--- src/rtl/bcd_scan_display.sv ---
// Binary-to-BCD converter (sequential double-dabble, one bit per clock) feeding a
// time-multiplexed common-cathode 7-segment display with optional leading-zero blanking.
module bcd_scan_display #(
    parameter int WIDTH    = 8,
    parameter int DIGITS   = 3,
    parameter int SCAN_DIV = 1024,
    parameter int BLANK_LZ = 1
) (
    input  logic                  clk,
    input  logic                  rst_n,
    input  logic [WIDTH-1:0]      value,
    input  logic                  load,
    output logic                  busy,
    output logic                  bcd_valid,
    output logic [4*DIGITS-1:0]   bcd,
    output logic [6:0]            segments,
    output logic [DIGITS-1:0]     digit_en
);

    localparam int BCD_W = 4 * DIGITS;
    localparam int SR_W  = BCD_W + WIDTH;
    localparam int CNT_W = (WIDTH > 1) ? $clog2(WIDTH) : 1;
    localparam int PRE_W = (SCAN_DIV > 1) ? $clog2(SCAN_DIV) : 1;
    localparam int IDX_W = (DIGITS > 1) ? $clog2(DIGITS) : 1;

    typedef enum logic [0:0] {
        S_IDLE,
        S_CONVERT
    } state_t;

    state_t             state_q;
    logic [SR_W-1:0]    sr_q;
    logic [SR_W-1:0]    adj_sr;
    logic [SR_W-1:0]    sr_d;
    logic [CNT_W-1:0]   cnt_q;
    logic               busy_q;
    logic               valid_q;
    logic [BCD_W-1:0]   bcd_q;

    logic [PRE_W-1:0]   presc_q;
    logic [IDX_W-1:0]   idx_q;
    logic [DIGITS-1:0]  en_q;
    logic [DIGITS-1:0]  en_d;
    logic [6:0]         seg_q;
    logic [6:0]         seg_d;
    logic [DIGITS-1:0]  lz;
    logic [3:0]         cur_nib;
    logic               cur_lz;

    function automatic logic [6:0] seg_map(input logic [3:0] n);
        case (n)
            4'd0:    seg_map = 7'h3F;
            4'd1:    seg_map = 7'h06;
            4'd2:    seg_map = 7'h5B;
            4'd3:    seg_map = 7'h4F;
            4'd4:    seg_map = 7'h66;
            4'd5:    seg_map = 7'h6D;
            4'd6:    seg_map = 7'h7D;
            4'd7:    seg_map = 7'h07;
            4'd8:    seg_map = 7'h7F;
            4'd9:    seg_map = 7'h6F;
            default: seg_map = 7'h00;
        endcase
    endfunction

    // One double-dabble step: correct every BCD nibble, then shift the whole register.
    assign adj_sr[WIDTH-1:0] = sr_q[WIDTH-1:0];
    generate
        for (genvar gi = 0; gi < DIGITS; gi++) begin : g_adj
            assign adj_sr[WIDTH+4*gi +: 4] = (sr_q[WIDTH+4*gi +: 4] >= 4'd5)
                                           ? sr_q[WIDTH+4*gi +: 4] + 4'd3
                                           : sr_q[WIDTH+4*gi +: 4];
        end
    endgenerate
    assign sr_d = {adj_sr[SR_W-2:0], 1'b0};

    // The final step writes the display register directly, so the cycle that shows
    // bcd_valid is already idle and can accept the next load.
    always_ff @(posedge clk) begin
        if (!rst_n) begin
            state_q <= S_IDLE;
            sr_q    <= '0;
            cnt_q   <= '0;
            busy_q  <= 1'b0;
            valid_q <= 1'b0;
            bcd_q   <= '0;
        end else begin
            valid_q <= 1'b0;
            case (state_q)
                S_IDLE: begin
                    if (load) begin
                        sr_q    <= {{BCD_W{1'b0}}, value};
                        cnt_q   <= CNT_W'(WIDTH - 1);
                        busy_q  <= 1'b1;
                        state_q <= S_CONVERT;
                    end
                end
                S_CONVERT: begin
                    sr_q  <= sr_d;
                    cnt_q <= cnt_q - 1'b1;
                    if (cnt_q == '0) begin
                        bcd_q   <= sr_d[SR_W-1 -: BCD_W];
                        valid_q <= 1'b1;
                        busy_q  <= 1'b0;
                        state_q <= S_IDLE;
                    end
                end
                default: state_q <= S_IDLE;
            endcase
        end
    end

    // lz[i]: digit i and every digit above it are zero.
    generate
        for (genvar gi = 0; gi < DIGITS; gi++) begin : g_lz
            if (gi == DIGITS - 1) begin : g_top
                assign lz[gi] = (bcd_q[4*gi +: 4] == 4'd0);
            end else begin : g_mid
                assign lz[gi] = lz[gi+1] && (bcd_q[4*gi +: 4] == 4'd0);
            end
            assign en_d[gi] = (idx_q == IDX_W'(gi));
        end
    endgenerate

    always_comb begin
        cur_nib = 4'd0;
        cur_lz  = 1'b0;
        for (int i = 0; i < DIGITS; i++) begin
            if (idx_q == IDX_W'(i)) begin
                cur_nib = bcd_q[4*i +: 4];
                cur_lz  = lz[i];
            end
        end
        seg_d = seg_map(cur_nib);
        if ((BLANK_LZ != 0) && (idx_q != '0) && cur_lz) begin
            seg_d = 7'h00;
        end
    end

    always_ff @(posedge clk) begin
        if (!rst_n) begin
            presc_q <= '0;
            idx_q   <= '0;
            en_q    <= DIGITS'(1);
            seg_q   <= 7'h00;
        end else begin
            en_q  <= en_d;
            seg_q <= seg_d;
            if (presc_q == PRE_W'(SCAN_DIV - 1)) begin
                presc_q <= '0;
                idx_q   <= (idx_q == IDX_W'(DIGITS - 1)) ? '0 : idx_q + 1'b1;
            end else begin
                presc_q <= presc_q + 1'b1;
            end
        end
    end

    assign busy      = busy_q;
    assign bcd_valid = valid_q;
    assign bcd       = bcd_q;
    assign segments  = seg_q;
    assign digit_en  = en_q;

endmodule
--- config.mk ---
export PLATFORM = ihp-sg13g2
export DESIGN_NAME = bcd_scan_display
export DESIGN_NICKNAME = d
export VERILOG_FILES = /design/src/rtl/bcd_scan_display.sv
export SDC_FILE = /design/constraint.sdc
export NUM_CORES = 1
export LEC_CHECK = 0
export BUFFER_PORTS_ARGS = -buffer_cell sg13g2_buf_2
export CAP_MARGIN = 20
export CORE_AREA = 18 18 115 118
export CTS_BUF_LIST = sg13g2_buf_2 sg13g2_buf_4 sg13g2_buf_8
export CTS_CLUSTER_SIZE = 8
export DETAILED_ROUTE_END_ITERATION = 16
export DIE_AREA = 0 0 133 136
export HOLD_SLACK_MARGIN = 0.06
export PLACE_DENSITY = 0.83
export SLEW_MARGIN = 20
export SYNTH_ARGS = -nofsm -noshare
export SYNTH_HDL_FRONTEND = slang
export SYNTH_SLANG_ARGS = --single-unit
--- constraint.sdc ---
create_clock -name clk -period 1.7 [get_ports clk]
set_input_delay 0.085 -clock clk [delete_from_list [all_inputs] [get_ports clk]]
set_output_delay 0.085 -clock clk [all_outputs]
set_load 0.05 [all_outputs]
==> results_dict.tcl, run 1 <==
set metrics [dict create \
    syn_area_sq_um 5520 \
    cts_inserted_buffers 17 \
    dpl_cell_area_sq_um 6250 \
    ys_types 32 \
    slew_violations 0 \
    synth.yosys.seq_area_share_pct 53.2 \
    die_h_um 136 \
    synth_area_leader_cell "dfrbpq_1" \
    crit_chain "buf_1 -> nor2b_1 -> a22oi_1 -> nand2_1 -> a21o_1 -> a221oi_1" \
    reg2reg_depth 6 \
    antenna_left 0 \
    cts_tree "built" \
    diodes 0 \
    start_util_pct 58.3 \
    cp_top_family "compound AO/OA/AOI/OAI gates" \
    max_freq_mhz 697 \
    slew_headroom_pct 88.6 \
    gr-usage-all-layers_pct 7.77 \
    finalSetupTns_ns 0 \
    whs_path_depth 4 \
    min-delay-start "value[7]" \
    grt_pass1_vias 2507 \
    leakage_nw 210 \
    die_w_um 133 \
    overflow 0 \
    fp.coreArea_sq_um 9480 \
    drtIter0Drc 162 \
    power_switching_w 0.000538 \
    clk_pin_slew_ns 0.03 \
    antenna_found_initial 0 \
    period_minus_slack_ns 1.44 \
    taps 0 \
    hold_ws_ns 0.0769 \
    cpMaxStageDelayCell "a22oi_1" \
    place_congestion 0.452 \
    worst_r2r_endpoint "segments[3]" \
    final_cell_mix "60 x dfrbpq_1, 60 x tiehi, 48 x nor2_1" \
    critical_path.max_fanout 8 \
    cts_resized 0 \
    r2r_slack_ns 0.26 \
    syn_inst 339 \
    worstSetupPathType "flop to flop" \
    cts_sinks 60 \
    clock_skew_ns 0.00535 \
    hold_class "input port to flop" \
    ios 35 \
    final_nets 470 \
    violations "max-fanout violations" \
    internal_power_w 0.00274 \
    dr.pass1.iters 4 \
    wl_per_cell_um 20.3 \
    power.density_nw_per_um2 483 \
    yosys.area.top_type_share_pct 53.2 \
    grt_max_degree 17 \
    rows 26 \
    post-cts-setup-buffers 0 \
    pwr-share-comb_pct 5.9 \
    finalWirelength_um 9370 \
    p_sw_share_pct 16.4 \
    yosys_warnings 1 \
    drv_fanout 1 \
    synthTopCellsByArea "dfrbpq_1 53%, a21oi_1 6.4%, nor2_1 6.3%, nand2_1 4.6%, mux2_1 4.6%" \
    critical_path_buf_inv_count 1 \
    startpoint_type "flop" \
    fin_crit_sh_pct 84.4 \
    root_buffer "buf_4" \
    syn_avg_cell_area_sq_um 16.3 \
    drive_gt1_share_pct 12.6 \
    seq_power_share_pct 60.2 \
    status "finished with violations" \
    critical_path.max_stage_delay_ns 0.26 \
    peakVddDrop_v 0.00560 \
    place_hpwl_um 7050 \
    dieArea_sq_um 18100 \
    vias_per_cell 5.50 \
    synthToLayoutAreaGrowth_pct 23.0 \
    clock_latency_ns 0.33 \
    end_kind "flop" \
    cp.required_ns 1.88 \
    route.detailed.drc 0 \
    hold_end "sr_q[7]" \
    htreeDepth 4 \
    clock_path_buffers 2 \
    worst_slew_pin_slew_ns 0.286 \
    r2r_start "idx_q[0]" \
    setup_viol 0 \
    worstPathArrival_ns 1.61 \
    synth_seq_cells 60 \
    rsz0062_at_grt "false" \
    num-fill-cells 422 \
    max-cap-violations 0 \
    vias 2534 \
    p_clk_share_pct 33.9 \
    finalHoldViolations 0 \
    port_buffers 34 \
    grt_pass1_wl_um 15400 \
    fin_area_sq_um 6790 \
]
[power groups by stage]
stage | Sequential (W) | Clock [W] | Combinational [W]
finish | 0.00198 | 0.00111 | 0.000194
global route | 0.00198 | 0.00122 | 0.000215
CTS | 0.00198 | 0.00113 | 0.000190
detailed placement | 0.00199 | 0 | 0.000179
global placement | 0.00199 | 0 | 0.000175
floorplan | 0.00202 | 0 | 0.000104
[what timing repair did]
| item | 4_1_cts | 5_1_grt |
|---|---|---|
| endpoints found under the setup margin | 0 | 0 |
| hold buffers | 7 | 1 |
| hold endpoints to repair | 14 | 1 |
[Yosys cell counts (all sizes together)]
library cell  instances
or3                   1
a21o                  4
or4                   1
a22oi                 6
nand3                 3
nand4                 1
a221oi                2
inv                  18
nor3                 15
tiehi                 1
nor4                  2
or2                   4
nor2b                11
nand2                35
dfrbpq               60
nand3b                4
and3                  3
o21ai                25
xnor2                 7
mux2                 15
a21oi                39
nand2b                3
buf                  20
and2                  8
xor2                  3
nor2                 48
[metal layers]
layer | track usage, % | up-vias | wire length (um)
Metal5 | 0 | - | 0
Metal4 | 0.244 | 0 | 542
Metal3 | 10.6 | 93 | 3540
Metal2 | 21.9 | 1072 | 5290
Metal1 | - | 1369 | -
[area by class of cell]
| type | instances | area [sq um] | area share, % |
|---|---|---|---|
| tie cells | 60 | 435 | 6.41 |
| flip-flops and latches | 60 | 2940 | 43.3 |
| clock buffers | 17 | 392 | 5.77 |
| multi-input cells | 240 | 2310 | 34.1 |
| inverters | 18 | 98.0 | 1.44 |
| clock inverters | 4 | 21.8 | 0.321 |
| repair buffers | 62 | 593 | 8.73 |
[worst reg2reg max path: stages (launching register included)]
cell	delay, ns
dfrbpq_1	0.20
buf_1	0.17
nor2b_1	0.13
a22oi_1	0.26
nand2_1	0.24
a21o_1	0.17
a221oi_1	0.11
[registers in the layout, summed over array words and instances (netlist names)]
| register | count |
|---|---|
| cnt_q | 3 |
| sr_q | 20 |
| bcd | 12 |
| state_q | 1 |
| busy | 1 |
| idx_q | 2 |
| segments | 7 |
| presc_q | 10 |
| bcd_valid | 1 |
| digit_en | 3 |
[how the worst max path moves through the flow]
stage                     from          end  slack (ns)  cells after the start
global route          idx_q[0]  segments[3]        0.19                      6
detailed placement    idx_q[0]  segments[3]        0.32                      6
global placement      idx_q[0]  segments[3]        0.43                      6
floorplan           presc_q[0]     idx_q[1]        0.56                      4
finish                idx_q[0]  segments[3]        0.26                      6
CTS                   idx_q[0]  segments[3]        0.30                      6
[through the flow]
stage	utilization [%]	instances	setup WS (ns)	power, W
floorplan	-	398	0.563	0.00212
global placement	65.9	432	0.430	0.00217
detailed placement	65.9	432	0.315	0.00217
CTS	71.5	460	0.303	0.00329
global route	71.6	461	0.194	0.00341
finish	71.6	461	0.264	0.00328
[cell families after synthesis]
kind of cell	synth area share [%]
AND/OR/NAND/NOR	21.2
AO/OA/AOI/OAI	13.1
flip-flops	53.2
buffers and inverters	4.79
multiplexers	4.96
XOR/XNOR	2.63
other	0.131
Note: power is estimated with default switching activity, not from simulation.
==> inputs of run 2 (changes only) <==
--- a/config.mk
+++ b/config.mk
@@ -5,15 +5,16 @@
 export SDC_FILE = /design/constraint.sdc
 export NUM_CORES = 1
 export LEC_CHECK = 0
+export ABC_AREA = 1
 export BUFFER_PORTS_ARGS = -buffer_cell sg13g2_buf_2
 export CAP_MARGIN = 20
-export CORE_AREA = 18 18 115 118
+export CORE_AREA = 18 18 113 116
 export CTS_BUF_LIST = sg13g2_buf_2 sg13g2_buf_4 sg13g2_buf_8
 export CTS_CLUSTER_SIZE = 8
 export DETAILED_ROUTE_END_ITERATION = 16
-export DIE_AREA = 0 0 133 136
+export DIE_AREA = 0 0 131 134
 export HOLD_SLACK_MARGIN = 0.06
-export PLACE_DENSITY = 0.83
+export PLACE_DENSITY = 0.81
 export SLEW_MARGIN = 20
 export SYNTH_ARGS = -nofsm -noshare
 export SYNTH_HDL_FRONTEND = slang
==> constraint.sdc (replaced) <==
create_clock -name clk -period 1.4 [get_ports clk]
set_input_delay 0.07 -clock clk [delete_from_list [all_inputs] [get_ports clk]]
set_output_delay 0.07 -clock clk [all_outputs]
set_load 0.05 [all_outputs]
==> run 2 against run 1 <==
Compared with the run above: the run still ends with max-fanout violations unresolved; cell area is 4.8% lower; clock skew up 0.00077 ns; total power grew 19%; clock power increased by 20%; sequential power grew 20%; critical path type unchanged; critical endpoint is now sr_q[5].
==> results_dict.tcl, run 2 <==
set metrics [dict create \
    status "finished with violations" \
    violations "max-fanout violations" \
    port_buffers 34 \
    ys_top_cells_by_count "67 x nand2_1, 60 x dfrbpq_1, 50 x inv_1" \
    ys_types 22 \
    setup_viol 0 \
    die_w_um 131 \
    yosys.area.top_type_share_pct 57.6 \
    num-fill-cells 416 \
    worstSetupPathType "flop to flop" \
    grt_pass1_wl_um 12900 \
    max-cap-violations 0 \
    placedCellCount 427 \
    layout_commonest_cell "nand2_1" \
    post-cts-setup-buffers 0 \
    drtIter0Drc 162 \
    final_nets 469 \
    clock_skew_ns 0.00612 \
    dieArea_sq_um 17600 \
    cts_resized 0 \
    synthTopCellsByArea "dfrbpq_1 58%, nand2_1 9.5%, inv_1 5.3%, nor2_1 5.3%, a21oi_1 5.2%" \
    drive_gt1_share_pct 13.7 \
    critical_path.max_fanout 8 \
    vias 2270 \
    wl_metal4_um 167 \
    place_congestion 0.479 \
    cts_sinks 60 \
    min-delay-start "presc_q[0]" \
    rsz0062_at_grt "false" \
    final_cell_mix "67 x nand2_1, 60 x dfrbpq_1, 60 x tiehi" \
    metal2Wirelength_um 4460 \
    grt_max_degree 17 \
    route.detailed.drc 0 \
    pwr-share-comb_pct 4.6 \
    synth_seq_cells 60 \
    root_buffer "buf_4" \
    finalWirelength_um 7700 \
    largest_register_ffs 20 \
    start_util_pct 57.2 \
    period_minus_slack_ns 1.26 \
    worstPathArrival_ns 1.46 \
    yosys_warnings 1 \
    syn_avg_cell_area_sq_um 15.4 \
    worst_slew_pin_slew_ns 0.292 \
    power_switching_w 0.000597 \
    fin_crit_sh_pct 89.7 \
    htreeDepth 4 \
    place_hpwl_um 5940 \
    die_h_um 134 \
    seq_power_share_pct 61.1 \
    hold_class "flop to flop" \
    cp-startpoint "state_q" \
    wl_metal3_um 3070 \
    rows 25 \
    fin_area_sq_um 6470 \
    overflow 0 \
    clock_latency_ns 0.33 \
    finalHoldViolations 0 \
    slew_headroom_pct 88.4 \
    cts_inserted_buffers 17 \
    grt_pass1_vias 2281 \
    dr.pass1.iters 4 \
    ios 35 \
    antenna_left 0 \
    power.density_nw_per_um2 601 \
    syn_inst 331 \
    slew_violations 0 \
    clock_path_buffers 2 \
    synth.yosys.seq_area_share_pct 57.6 \
    top_register "sr_q" \
    fp.coreArea_sq_um 8940 \
    startpoint_type "flop" \
    vias_per_cell 4.93 \
    synthToLayoutAreaGrowth_pct 26.6 \
    gr-usage-all-layers_pct 6.70 \
    taps 0 \
    final_core_util_pct 72.4 \
    max_freq_mhz 796 \
    peakVddDrop_v 0.00599 \
    clk_pin_slew_ns 0.03 \
    dpl_cell_area_sq_um 5860 \
    drv_fanout 1 \
    diodes 0 \
    leakage_nw 189 \
    synth_flop_cell "dfrbpq_1" \
    synth.most_common_cell "nand2_1" \
    antenna_found_initial 0 \
    cp.required_ns 1.60 \
    syn_area_sq_um 5110 \
    fin_ws_ns 0.144 \
    p_clk_share_pct 34.3 \
    pre_cts_ws_ns 0.167 \
    cts_hold_buf 12 \
    synth_area_leader_cell "dfrbpq_1" \
    wl_per_cell_um 16.7 \
    finalSetupTns_ns 0 \
    p_sw_share_pct 15.4 \
    cts_tree "built" \
    internal_power_w 0.00329 \
    r2r_start "state_q" \
    end_kind "flop" \
    fin_cells 460 \
]
==> run 2: worst max-delay path, cell delays in order, from the launching register on <==
cell	delay (ns)
dfrbpq_1	0.18
buf_1	0.14
inv_1	0.09
nand2_1	0.08
inv_1	0.10
nand2_1	0.07
dlygate4sd3_1	0.40
a21oi_1	0.08
==> run 2: cell families (layout without fill, tap and decap cells) <==
family	Yosys count	in the layout	synth area share, %
flip-flops	60	60	57.6
XOR/XNOR	6	6	1.71
buffers and inverters	62	132	7.32
other	1	60	0.142
AND/OR/NAND/NOR	138	138	21.5
AO/OA/AOI/OAI	64	64	11.8
==> run 2: final timing paths <==
path | to | slack [ns] | cells after the start
max | sr_q[5] | 0.14 | 7
min | presc_q[0] | 0.29 | 1
max reg2reg | sr_q[5] | 0.14 | 7
min reg2reg | presc_q[0] | 0.29 | 1
==> run 2: cell type report <==
type | count | area [sq um] | area share (%)
clock buffer | 17 | 392 | 6.06
sequential | 60 | 2940 | 45.4
multi-input combinational | 208 | 1790 | 27.6
tie | 60 | 435 | 6.73
inverter | 53 | 301 | 4.66
timing repair buffer | 58 | 591 | 9.14
clock inverter | 4 | 21.8 | 0.337
==> run 2: power by group through the flow <==
stage / Combinational [W] / Clock [W] / Sequential, W
floorplan: 0.0000871 / 0 / 0.00242
detailed placement: 0.000155 / 0 / 0.00240
global route: 0.000200 / 0.00146 / 0.00238
finish: 0.000179 / 0.00133 / 0.00238
CTS: 0.000176 / 0.00137 / 0.00238
global placement: 0.000152 / 0 / 0.00240
==> run 2: per-layer routing <==
metal | track usage (%) | up-vias | share of wire [%]
Metal1 | - | 1295 | -
Metal2 | 18.0 | 943 | 58
Metal3 | 9.99 | 32 | 40
Metal4 | 0 | 0 | 2.2
Metal5 | 0 | - | 0
==> run 2: per-stage QoR <==
step | power [W] | hold slack [ns]
final | 0.00389 | 0.286
after global routing | 0.00404 | 0.285
after CTS | 0.00392 | 0.288
after detailed placement | 0.00255 | 0.258
after global placement | 0.00255 | 0.251
after floorplan | 0.00251 | 0.184
==> inputs of run 3 (changes only) <==
==> constraint.sdc (replaced) <==
create_clock -name clk -period 1.24 [get_ports clk]
set_input_delay 0.062 -clock clk [delete_from_list [all_inputs] [get_ports clk]]
set_output_delay 0.062 -clock clk [all_outputs]
set_load 0.05 [all_outputs]
==> run 3 against run 2 <==
Compared with the run above: the flow still finishes with violations (max-fanout violations); routed wire length rose by 4.3%; count of clock-buffer cells in the layout did not move; sequential power rose by 13%; core utilization rose by 0.16 points; maximum frequency rose by 11%; first-iteration DRC count fell by 1.9%; final cell count rose by 0.65%; via count rose by 2.3%; sequential share of layout area fell by 0.10 points; cell area rose by 0.22%; critical path depth rose by 3.
==> results_dict.tcl, run 3 (synthesized netlist as in run 2, its figures left out) <==
set metrics [dict create \
    power_switching_w 0.000692 \
    clk_pin_slew_ns 0.03 \
    port_buffers 34 \
    leakage_nw 188 \
    drv_fanout 1 \
    startpoint_type "flop" \
    dpl_cell_area_sq_um 5880 \
    min-delay-start "presc_q[0]" \
    dr.pass1.iters 4 \
    start_util_pct 57.2 \
    cts_inserted_buffers 17 \
    max-cap-violations 0 \
    crit_top_cell "nand2_2" \
    grt_max_degree 17 \
    worstPathArrival_ns 1.33 \
    top_register "sr_q" \
    cpMaxStageDelayCell "dfrbpq_1" \
    hold_class "flop to flop" \
    drtIter0Drc 159 \
    critical_path.max_fanout 6 \
    ios 35 \
    critical_path_buf_inv_count 3 \
    seq_power_share_pct 60.9 \
    cp-startpoint "idx_q[0]" \
    gr-usage-all-layers_pct 6.87 \
    finalHoldViolations 0 \
    finalSetupTns_ns 0 \
    grt_pass1_vias 2423 \
    root_buffer "buf_4" \
    synthToLayoutAreaGrowth_pct 26.9 \
    placedCellCount 429 \
    worstSetupPathType "flop to flop" \
    grt_pass1_wl_um 13500 \
    layout_commonest_cell "nand2_1" \
    finalWirelength_um 8030 \
    antenna_found_initial 0 \
    pre_cts_ws_ns 0.117 \
    end_kind "flop" \
    slew_headroom_pct 89.4 \
    rows 25 \
    fin_crit_sh_pct 91.1 \
    power.density_nw_per_um2 680 \
    clock_skew_ns 0.00673 \
    violations "max-fanout violations" \
    vias_per_cell 5.02 \
    p_sw_share_pct 15.7 \
    antenna_left 0 \
    final_nets 472 \
    critical_path.max_stage_delay_ns 0.22 \
    worst_slew_pin_slew_ns 0.266 \
    vias 2322 \
    die_h_um 134 \
    overflow 0 \
    crit_chain "inv_4 -> nand2_2 -> nor2_1 -> nand3b_1 -> nor2_2 -> inv_2 -> nand2_2 -> nand3_1 -> buf_4 -> a21oi_1" \
    clock_path_buffers 2 \
    place_congestion 0.479 \
    cp_top_family "simple AND/OR/NAND/NOR gates" \
    internal_power_w 0.00372 \
    fin_cells 463 \
    taps 0 \
    cp.required_ns 1.44 \
    diodes 0 \
    cts_sinks 60 \
    slew_violations 0 \
    drive_gt1_share_pct 14.3 \
    setup_viol 0 \
    htreeDepth 4 \
    route.detailed.drc 0 \
    r2r_start "idx_q[0]" \
    p_clk_share_pct 34.5 \
    largest_register_ffs 20 \
    period_minus_slack_ns 1.13 \
    wl_per_cell_um 17.3 \
    fp.coreArea_sq_um 8940 \
    fin_area_sq_um 6480 \
    place_hpwl_um 6110 \
    fin_ws_ns 0.110 \
    peakVddDrop_v 0.00563 \
    final_cell_mix "67 x nand2_1, 60 x dfrbpq_1, 60 x tiehi" \
    cts_tree "built" \
    status "finished with violations" \
    max_freq_mhz 885 \
    pwr-share-comb_pct 4.5 \
    clock_latency_ns 0.33 \
    die_w_um 131 \
    dieArea_sq_um 17600 \
    final_core_util_pct 72.5 \
]
## run 3: final timing paths
kind / to / depth (start not counted) / slack, ns
worst max-delay path: segments[6] / 10 / 0.11
worst min-delay path: presc_q[0] / 1 / 0.28
worst max register to register: segments[6] / 10 / 0.11
worst min register to register: presc_q[0] / 1 / 0.28
## run 3: stage by stage
stage	hold WS, ns	total power [W]
final	0.280	0.00441
after global routing	0.278	0.00455
after CTS	0.282	0.00444
after detailed placement	0.251	0.00289
after global placement	0.242	0.00288
after floorplan	0.176	0.00283
## run 3: cell type report
cell class              instances  area [sq um]
repair buffers                 61           606
clock buffers                  17           392
inverters                      53           301
flip-flops and latches         60          2940
clock inverters                 4          21.8
tie cells                      60           435
fillers                       428          2450
multi-input cells             208          1790
## run 3: metal layers
layer	GRT usage, %	vias to the layer above	wire [um]
Metal1	-	1305	-
Metal2	19.2	973	4690
Metal3	9.67	44	3190
Metal4	0.0276	0	147
Metal5	0	-	0
## run 3: power groups by stage
stage / Clock, W / Sequential [W] / Combinational (W)
floorplan: 0 / 0.00273 / 0.0000984
global placement: 0 / 0.00271 / 0.000170
detailed placement: 0 / 0.00271 / 0.000174
CTS: 0.00155 / 0.00269 / 0.000195
global route: 0.00164 / 0.00269 / 0.000223
finish: 0.00152 / 0.00269 / 0.000200
## run 3: timing repair
item / in CTS / in global routing
setup endpoints to repair: 0 / 7
hold buffers: 10 / 0
gates resized for setup: 0 / 0
setup buffers: 0 / 3
hold endpoints to repair: 26 / 0
